===== src/rtl/pipe_ctrl_pkg.sv =====
// Shared types and default latencies for the pipeline hazard controller.
package pipe_ctrl_pkg;

  typedef enum logic [0:0] {
    StRun,
    StMcWait
  } state_e;

  localparam int unsigned FpLatDef  = 3;
  localparam int unsigned FmaLatDef = 4;
  localparam int unsigned FftLatDef = 8;

  // Counter preload: the start cycle and the mc_done cycle are not counted down.
  function automatic logic [3:0] lat_cnt_init(input logic        fft,
                                              input logic        fma,
                                              input int unsigned fp_lat,
                                              input int unsigned fma_lat,
                                              input int unsigned fft_lat);
    logic [3:0] l;
    if (fft) begin
      l = 4'(fft_lat);
    end else if (fma) begin
      l = 4'(fma_lat);
    end else begin
      l = 4'(fp_lat);
    end
    return l - 4'd2;
  endfunction

endpackage


===== src/rtl/hazard_cmp.sv =====
// Load-use detector: EX load destination against the used ID source indices.
module hazard_cmp (
  input  logic [4:0] rs1_id,
  input  logic [4:0] rs2_id,
  input  logic [4:0] rs3_id,
  input  logic       use_rs1_id,
  input  logic       use_rs2_id,
  input  logic       use_rs3_id,
  input  logic       fp_src_id,
  input  logic [4:0] rd_ex,
  input  logic       mem_read_ex,
  input  logic       fp_reg_write_ex,
  output logic       lu
);

  logic dest_ok;
  logic file_ok;
  logic src_hit;

  // x0 is hardwired in the integer file; f0 is a real register.
  assign dest_ok = (rd_ex != 5'd0) | fp_reg_write_ex;
  assign file_ok = (fp_reg_write_ex == fp_src_id);
  assign src_hit = (use_rs1_id & (rs1_id == rd_ex)) |
                   (use_rs2_id & (rs2_id == rd_ex)) |
                   (use_rs3_id & (rs3_id == rd_ex));

  assign lu = mem_read_ex & dest_ok & file_ok & src_hit;

endmodule


===== src/rtl/pipe_hazard_ctrl.sv =====
// Pipeline hazard controller: branch flush, load-use bubble and multi-cycle EX hold.
module pipe_hazard_ctrl
  import pipe_ctrl_pkg::*;
#(
  parameter int unsigned FP_LAT  = FpLatDef,
  parameter int unsigned FMA_LAT = FmaLatDef,
  parameter int unsigned FFT_LAT = FftLatDef
) (
  input  logic        clk,
  input  logic        rst_n,
  input  logic [4:0]  rs1_id,
  input  logic [4:0]  rs2_id,
  input  logic [4:0]  rs3_id,
  input  logic        use_rs1_id,
  input  logic        use_rs2_id,
  input  logic        use_rs3_id,
  input  logic        fp_src_id,
  input  logic [4:0]  rd_ex,
  input  logic        mem_read_ex,
  input  logic        fp_reg_write_ex,
  input  logic        fp_op_ex,
  input  logic        fma_op_ex,
  input  logic        fft_op_ex,
  input  logic        branch_taken_ex,
  output logic        pc_stall,
  output logic        if_id_stall,
  output logic        if_id_flush,
  output logic        id_ex_flush,
  output logic        id_ex_stall,
  output logic        mc_busy,
  output logic        mc_done,
  output logic [15:0] stall_cycles
);

  state_e      state_q, state_d;
  logic [3:0]  cnt_q, cnt_d;
  logic        just_done_q;
  logic [15:0] stall_cnt_q, stall_cnt_d;
  logic        lu;
  logic        ms;

  hazard_cmp u_hazard_cmp (
    .rs1_id          (rs1_id),
    .rs2_id          (rs2_id),
    .rs3_id          (rs3_id),
    .use_rs1_id      (use_rs1_id),
    .use_rs2_id      (use_rs2_id),
    .use_rs3_id      (use_rs3_id),
    .fp_src_id       (fp_src_id),
    .rd_ex           (rd_ex),
    .mem_read_ex     (mem_read_ex),
    .fp_reg_write_ex (fp_reg_write_ex),
    .lu              (lu)
  );

  // The op that just completed may still be visible in EX for one cycle.
  assign ms = (fp_op_ex | fft_op_ex) & ~branch_taken_ex & ~just_done_q;

  always_comb begin
    pc_stall    = 1'b0;
    if_id_stall = 1'b0;
    if_id_flush = 1'b0;
    id_ex_flush = 1'b0;
    id_ex_stall = 1'b0;
    mc_busy     = 1'b0;
    mc_done     = 1'b0;
    state_d     = state_q;
    cnt_d       = cnt_q;
    if (rst_n) begin
      unique case (state_q)
        StRun: begin
          if (branch_taken_ex) begin
            if_id_flush = 1'b1;
            id_ex_flush = 1'b1;
          end else if (ms) begin
            pc_stall    = 1'b1;
            if_id_stall = 1'b1;
            id_ex_stall = 1'b1;
            mc_busy     = 1'b1;
            cnt_d       = lat_cnt_init(fft_op_ex, fma_op_ex, FP_LAT, FMA_LAT, FFT_LAT);
            state_d     = StMcWait;
          end else if (lu) begin
            pc_stall    = 1'b1;
            if_id_stall = 1'b1;
            id_ex_flush = 1'b1;
          end
        end
        StMcWait: begin
          mc_busy = 1'b1;
          if (cnt_q != 4'd0) begin
            pc_stall    = 1'b1;
            if_id_stall = 1'b1;
            id_ex_stall = 1'b1;
            cnt_d       = cnt_q - 4'd1;
          end else begin
            mc_done = 1'b1;
            state_d = StRun;
          end
        end
        default: begin
          state_d = StRun;
          cnt_d   = 4'd0;
        end
      endcase
    end
  end

  always_comb begin
    stall_cnt_d = stall_cnt_q;
    if (pc_stall && (stall_cnt_q != 16'hFFFF)) begin
      stall_cnt_d = stall_cnt_q + 16'd1;
    end
  end

  always_ff @(posedge clk or negedge rst_n) begin
    if (!rst_n) begin
      state_q     <= StRun;
      cnt_q       <= 4'd0;
      just_done_q <= 1'b0;
      stall_cnt_q <= 16'd0;
    end else begin
      state_q     <= state_d;
      cnt_q       <= cnt_d;
      just_done_q <= mc_done;
      stall_cnt_q <= stall_cnt_d;
    end
  end

  assign stall_cycles = stall_cnt_q;

endmodule


===== config.mk =====
export PLATFORM = ihp-sg13g2
export DESIGN_NAME = pipe_hazard_ctrl
export DESIGN_NICKNAME = d
export VERILOG_FILES = /design/src/rtl/pipe_ctrl_pkg.sv /design/src/rtl/hazard_cmp.sv /design/src/rtl/pipe_hazard_ctrl.sv
export SDC_FILE = /design/constraint.sdc
export NUM_CORES = 1
export LEC_CHECK = 0
export ABC_AREA = 1
export BUFFER_PORTS_ARGS = -buffer_cell sg13g2_buf_2
export CELL_PAD_IN_SITES_DETAIL_PLACEMENT = 0
export CELL_PAD_IN_SITES_GLOBAL_PLACEMENT = 2
export CORE_AREA = 18 18 113 116
export CTS_CLUSTER_SIZE = 7
export DETAILED_ROUTE_END_ITERATION = 8
export DIE_AREA = 0 0 131 134
export PLACE_DENSITY_LB_ADDON = 0.1
export SETUP_SLACK_MARGIN = 0.05
export SYNTH_ARGS = -nofsm -noshare
export SYNTH_HDL_FRONTEND = slang
export SYNTH_HIERARCHICAL = 1
export SYNTH_SLANG_ARGS = --single-unit

===== constraint.sdc =====
create_clock -name clk -period 1.8 [get_ports clk]
set_input_delay 0.18 -clock clk [delete_from_list [all_inputs] [get_ports clk]]
set_output_delay 0.18 -clock clk [all_outputs]
set_load 0.005 [all_outputs]

==> results.sh, run 1 <==
export IMPL_status="complete, no violations"
export IMPL_fin_crit_ps=1560
export IMPL_hp_class="input port to flip-flop"
export IMPL_drt_initial_drc_count=61
export IMPL_place_hpwl_um=4820
export IMPL_finalHoldViolCount=0
export IMPL_clkSlewWorstSetupHoldPaths_ps=50
export IMPL_period_share_pct=86.5
export IMPL_dieArea_um2=17600
export IMPL_synthToLayoutAreaGrowth_pct=23.0
export IMPL_placed_cell_area_um2=3230
export IMPL_postRouteAntennaNets=0
export IMPL_cts_root_buffer_cell="buf_4"
export IMPL_fp_dieH_um=134
export IMPL_grt_usage_pct=4.86
export IMPL_rrSetupSlack_ps=240
export IMPL_crit_end="stall_cycles[0]"
export IMPL_crit_fanout=7
export IMPL_syn_num_nets=240
export IMPL_setup_viol=0
export IMPL_path_buf_inv=1
export IMPL_first_pass_iters=4
export IMPL_synthCells=208
export IMPL_grt_pass1_vias=1526
export IMPL_post_route_drc_count=0
export IMPL_ys_warn_count=4
export IMPL_nNetsFinal=311
export IMPL_chipWidth_um=131
export IMPL_diodes=0
export IMPL_tritoncts="done"
export IMPL_grt_max_degree=9
export IMPL_cp_depth=10
export IMPL_syn_area_per_cell_um2=13.1
export IMPL_drive_gt1_share_pct=28.0
export IMPL_max_stage_delay_ps=220
export IMPL_reg2reg_depth=10
export IMPL_max_freq_mhz=643
export IMPL_cp_arrival_ps=1640
export IMPL_antenna_found_initial=0
export IMPL_core_um2=8940
export IMPL_synth_seq_cells=22
export IMPL_relSlewSlack_pct=90.8
export IMPL_io_buffers=54
export IMPL_p_leak_nw=354
export IMPL_cts_sinks=22
export IMPL_post_drt_wl_per_cell_um=21.2
export IMPL_crit_chain="nand2_2 -> nor3_2 -> nand4_1 -> nor3_2 -> nand3_1 -> nor3_2 -> nand3_1 -> buf_1 -> nand3_1 -> nand2_1"
export IMPL_timing_rr_start="stall_cycles[1]"
export IMPL_tightest_slew_ps=231
export IMPL_grt_overflow=0
export IMPL_path_delay_family="simple AND/OR/NAND/NOR gates"
export IMPL_worstSetupPathType="flip-flop to flip-flop"
export IMPL_skew_ps=6.29
export IMPL_start_util_pct=30.5
export IMPL_ys_types=25
export IMPL_num_io_pins=55
export IMPL_fanout_violations=0
export IMPL_max_cap_violations=0
export IMPL_final_setup_tns_ps=0
export IMPL_drt_total_wl_um=5900
export IMPL_numCtsBuffers=5
export IMPL_ctsLongestPathBuffers=2
export IMPL_tapCellCount=0
export IMPL_start_kind="flip-flop"
export IMPL_crit_path_end_kind="flip-flop"
export IMPL_fp_row_count=25
export IMPL_worst_ep_required_time_ps=1880
export IMPL_gp_congestion=0.502
export IMPL_final_cell_area_um2=3350
export IMPL_seq_area_frac_synth_pct=39.6
export IMPL_ir_worst_vdd_mv=2.24
export IMPL_clk_latency_ps=190
export IMPL_grt_pass1_wl_um=9500
export IMPL_routed_via_count=1410
export IMPL_syn_cell_area_um2=2720
export IMPL_powerDensity_nw_per_um2=414
export IMPL_cp_slowest_cell="dfrbpq_1"
export IMPL_final_common_cell="buf_2"
export IMPL_r2r_end="stall_cycles[0]"
export IMPL_final_cell_mix="buf_2 (55), nand2_1 (48), inv_1 (27)"
export IMPL_drv_slew=0
export IMPL_rsz0062_at_grt="false"
export IMPL_critPathLaunch="stall_cycles[1]"
export IMPL_h_tree_depth=2
export IMPL_via_per_inst=5.05
export IMPL_fill_cells=630
==> worst reg2reg max path: cells and delay by family (launching register included) <==
family / cells / stage delay, ps
simple gates: 9 / 1040
flops: 1 / 220
buf+inv: 1 / 180
==> power by group <==
group / internal, mW / total (mW) / switching (mW)
clock network: 0.106 / 0.223 / 0.116
registers: 0.777 / 0.828 / 0.0509
logic: 0.158 / 0.336 / 0.179
==> stage by stage <==
| step | hold WS (ps) | setup slack [ps] | total power [mW] | util, % | std cells |
|---|---|---|---|---|---|
| 2_1_floorplan | 246 | 192 | 1.03 | - | 208 |
| 3_3_place_gp | 257 | 242 | 1.17 | 36.2 | 268 |
| 3_5_place_dp | 263 | 165 | 1.17 | 36.2 | 268 |
| 4_1_cts | 201 | 138 | 1.40 | 37.1 | 275 |
| 5_1_grt | 199 | 53.1 | 1.47 | 37.5 | 279 |
| 6_report | 204 | 244 | 1.39 | 37.5 | 279 |
==> cells in the mapped netlist (all sizes together) <==
cell / number / area share (%)
dfrbpq: 22 / 40
o21ai: 13 / 4.3
nor2: 17 / 4.5
nor3: 7 / 3.1
nand4: 3 / 1.2
a22oi: 1 / 0.40
xnor2: 5 / 2.7
nand3: 20 / 6.7
inv: 29 / 6.5
nand2: 55 / 16
nand2b: 5 / 1.7
nand3b: 1 / 0.47
buf: 5 / 2.5
nor2b: 8 / 2.8
xor2: 10 / 5.3
a21oi: 6 / 2.2
a21o: 1 / 0.47
==> sequential cells by signal, indices dropped and copies added, names as in the netlist <==
register      flops
cnt_q             4
just_done_q       1
stall_cycles     16
state_q           1
==> logic make-up after synthesis <==
logic type,Yosys count,share of synthesized area (%)
compound gates,21,7.40
xor+xnor,15,8.00
buf+inv,34,8.93
flops,22,39.6
simple gates,116,36.1
==> repair_timing <==
item | in CTS | in global routing
hold buffers | 0 | 0
resized for setup | 0 | 2
endpoints found under the setup margin | 0 | 13
setup buffers | 0 | 4
==> layout make-up <==
cell class / instances / area, um2 / area share [%]
clock buffer: 5 / 72.6 / 2.17
clock inverter: 2 / 10.9 / 0.325
inverter: 29 / 176 / 5.26
multi-input combinational: 152 / 1400 / 41.8
sequential: 22 / 1080 / 32.2
timing repair buffer: 69 / 608 / 18.2
==> layer usage <==
layer	vias up	routed length, um	GRT usage, %
Metal1	818	-	-
Metal2	584	3070	11.9
Metal3	8	2800	8.03
Metal4	0	29	0
Metal5	-	0	0
==> how the worst min path moves through the flow <==
stage	startpoint	end	slack (ps)	cells after the start
after floorplan	cnt_q[3]	cnt_q[3]	250	2
after global placement	cnt_q[3]	cnt_q[3]	260	2
after detailed placement	cnt_q[3]	cnt_q[3]	260	2
after CTS	rst_n	state_q	200	2
after global routing	rst_n	state_q	200	2
final	rst_n	state_q	200	2
No activity file was read; power rests on OpenSTA's default activity.
==> run 2: changes to the inputs <==
PLACE_DENSITY_LB_ADDON = 0.3   (was 0.1)
RECOVER_POWER = 50   (was default)
==> run 2 against run 1 <==
Sequential power is essentially flat. Flip-flop and latch count did not move. Count of clock-buffer cells in the layout did not move.
==> results.sh, run 2 (same netlist as run 1, synthesis figures left out) <==
export IMPL_tightest_slew_ps=230
export IMPL_powerDensity_nw_per_um2=410
export IMPL_grt_usage_pct=4.56
export IMPL_dieArea_um2=17600
export IMPL_num_io_pins=55
export IMPL_postRouteAntennaNets=0
export IMPL_skew_ps=6.66
export IMPL_relSlewSlack_pct=90.8
export IMPL_post_drt_wl_per_cell_um=19.6
export IMPL_clkPwrFrac_pct=16.1
export IMPL_drv_slew=0
export IMPL_core_um2=8940
export IMPL_io_buffers=54
export IMPL_final_cell_mix="nand2_1 (48), buf_2 (39), buf_1 (35)"
export IMPL_placed_cell_area_um2=3230
export IMPL_switching_share_pct=24.9
export IMPL_start_util_pct=30.5
export IMPL_nNetsFinal=316
export IMPL_diodes=0
export IMPL_synthToLayoutAreaGrowth_pct=22.9
export IMPL_start_kind="flip-flop"
export IMPL_tritoncts="done"
export IMPL_crit_fanout=6
export IMPL_antenna_found_initial=0
export IMPL_fp_dieH_um=134
export IMPL_final_setup_tns_ps=0
export IMPL_via_per_inst=4.99
export IMPL_design_power_total_mw=1.37
export IMPL_drt_total_wl_um=5550
export IMPL_ir_worst_vdd_mv=2.14
export IMPL_final_common_cell="nand2_1"
export IMPL_cts_sinks=22
export IMPL_p_switching_mw=0.341
export IMPL_drt_initial_drc_count=70
export IMPL_rsz0062_at_grt="false"
export IMPL_routed_via_count=1417
export IMPL_ctsLongestPathBuffers=2
export IMPL_first_pass_iters=4
export IMPL_grt_pass1_vias=1564
export IMPL_combPwrFrac_pct=23.6
export IMPL_finalHoldViolCount=0
export IMPL_tapCellCount=0
export IMPL_clk_latency_ps=200
export IMPL_grt_max_degree=9
export IMPL_hp_class="input port to async pin"
export IMPL_h_tree_depth=2
export IMPL_p_leak_nw=353
export IMPL_final_cell_area_um2=3350
export IMPL_cts_root_buffer_cell="buf_4"
export IMPL_fp_row_count=25
export IMPL_post_route_drc_count=0
export IMPL_grt_pass1_wl_um=8980
export IMPL_worst_ep_required_time_ps=1880
export IMPL_place_hpwl_um=4570
export IMPL_p_seq_share_pct=60.4
export IMPL_status="complete, no violations"
export IMPL_grt_overflow=0
export IMPL_drive_gt1_share_pct=21.1
export IMPL_fill_cells=628
export IMPL_setup_viol=0
export IMPL_crit_path_end_kind="flip-flop"
export IMPL_worstSetupPathType="flip-flop to flip-flop"
export IMPL_gp_congestion=0.497
export IMPL_p_int_mw=1.03
export IMPL_max_cap_violations=0
export IMPL_fin_crit_ps=1560
export IMPL_numCtsBuffers=5
export IMPL_clkSlewWorstSetupHoldPaths_ps=50
export IMPL_cp_arrival_ps=1630
export IMPL_period_share_pct=86.5
export IMPL_max_freq_mhz=642
export IMPL_fanout_violations=0
export IMPL_chipWidth_um=131
export IMPL_largest_reg_flops=16
[run 2: cell count changes in the layout (fill, tap and decap cells not counted), sizes merged]
cell  delta
buf      +5
[run 2: final cells by class]
type                            instances  area (um2)  area share (%)
Clock buffer                            5        72.6            2.17
Clock inverter                          2        10.9           0.325
Inverter                               29         176            5.26
Multi-Input combinational cell        152        1400            41.9
Sequential cell                        22        1080            32.2
Timing Repair Buffer                   74         608            18.2
[run 2: power groups by stage]
stage               sequential, mW  clock (mW)  combinational (mW)
floorplan                    0.827           0               0.204
global placement             0.836           0               0.335
detailed placement           0.837           0               0.333
CTS                          0.830       0.230               0.333
global route                 0.837       0.245               0.376
finish                       0.828       0.220               0.323
[run 2: worst max-delay path: stages, from the launching register on]
cell      delay (ps)
dfrbpq_1         240
nand2_2          100
nor3_2            90
nand4_1          150
nor3_2           110
nand3_1          120
nor3_2           130
nand3_1          140
buf_1            100
nand2_2           50
buf_2            110
nand2_1           50
nand2_1           30
[run 2: final timing paths]
check	cells after the start	startpoint	slack [ps]	end
max	12	stall_cycles[0]	240	stall_cycles[11]
min	1	rst_n	250	just_done_q
max reg2reg	12	stall_cycles[0]	240	stall_cycles[11]
min reg2reg	2	cnt_q[3]	270	cnt_q[3]
max in group asynchronous	3	rst_n	1000	stall_cycles[1]
min in group clk	3	fft_op_ex	250	cnt_q[2]
[run 2: through the flow]
stage	setup slack, ps	utilization, %	std cells	hold slack (ps)
6_report	242	37.4	284	248
2_1_floorplan	192	-	208	246
4_1_cts	113	37.1	276	197
3_3_place_gp	200	36.2	269	258
3_5_place_dp	142	36.2	269	261
5_1_grt	54.7	37.4	284	249
[run 2: repair_timing]
item | CTS | global route
gates resized for setup | 0 | 1
hold buffers | 0 | 0
setup buffers | 0 | 8
endpoints found under the setup margin | 0 | 13
[run 2: routing by layer]
layer	global-route usage, %	vias to the layer above	routed length [um]
Metal3	8.01	0	2630
Metal4	0	0	0
Metal2	10.5	590	2920
Metal5	0	-	0
Metal1	-	827	-
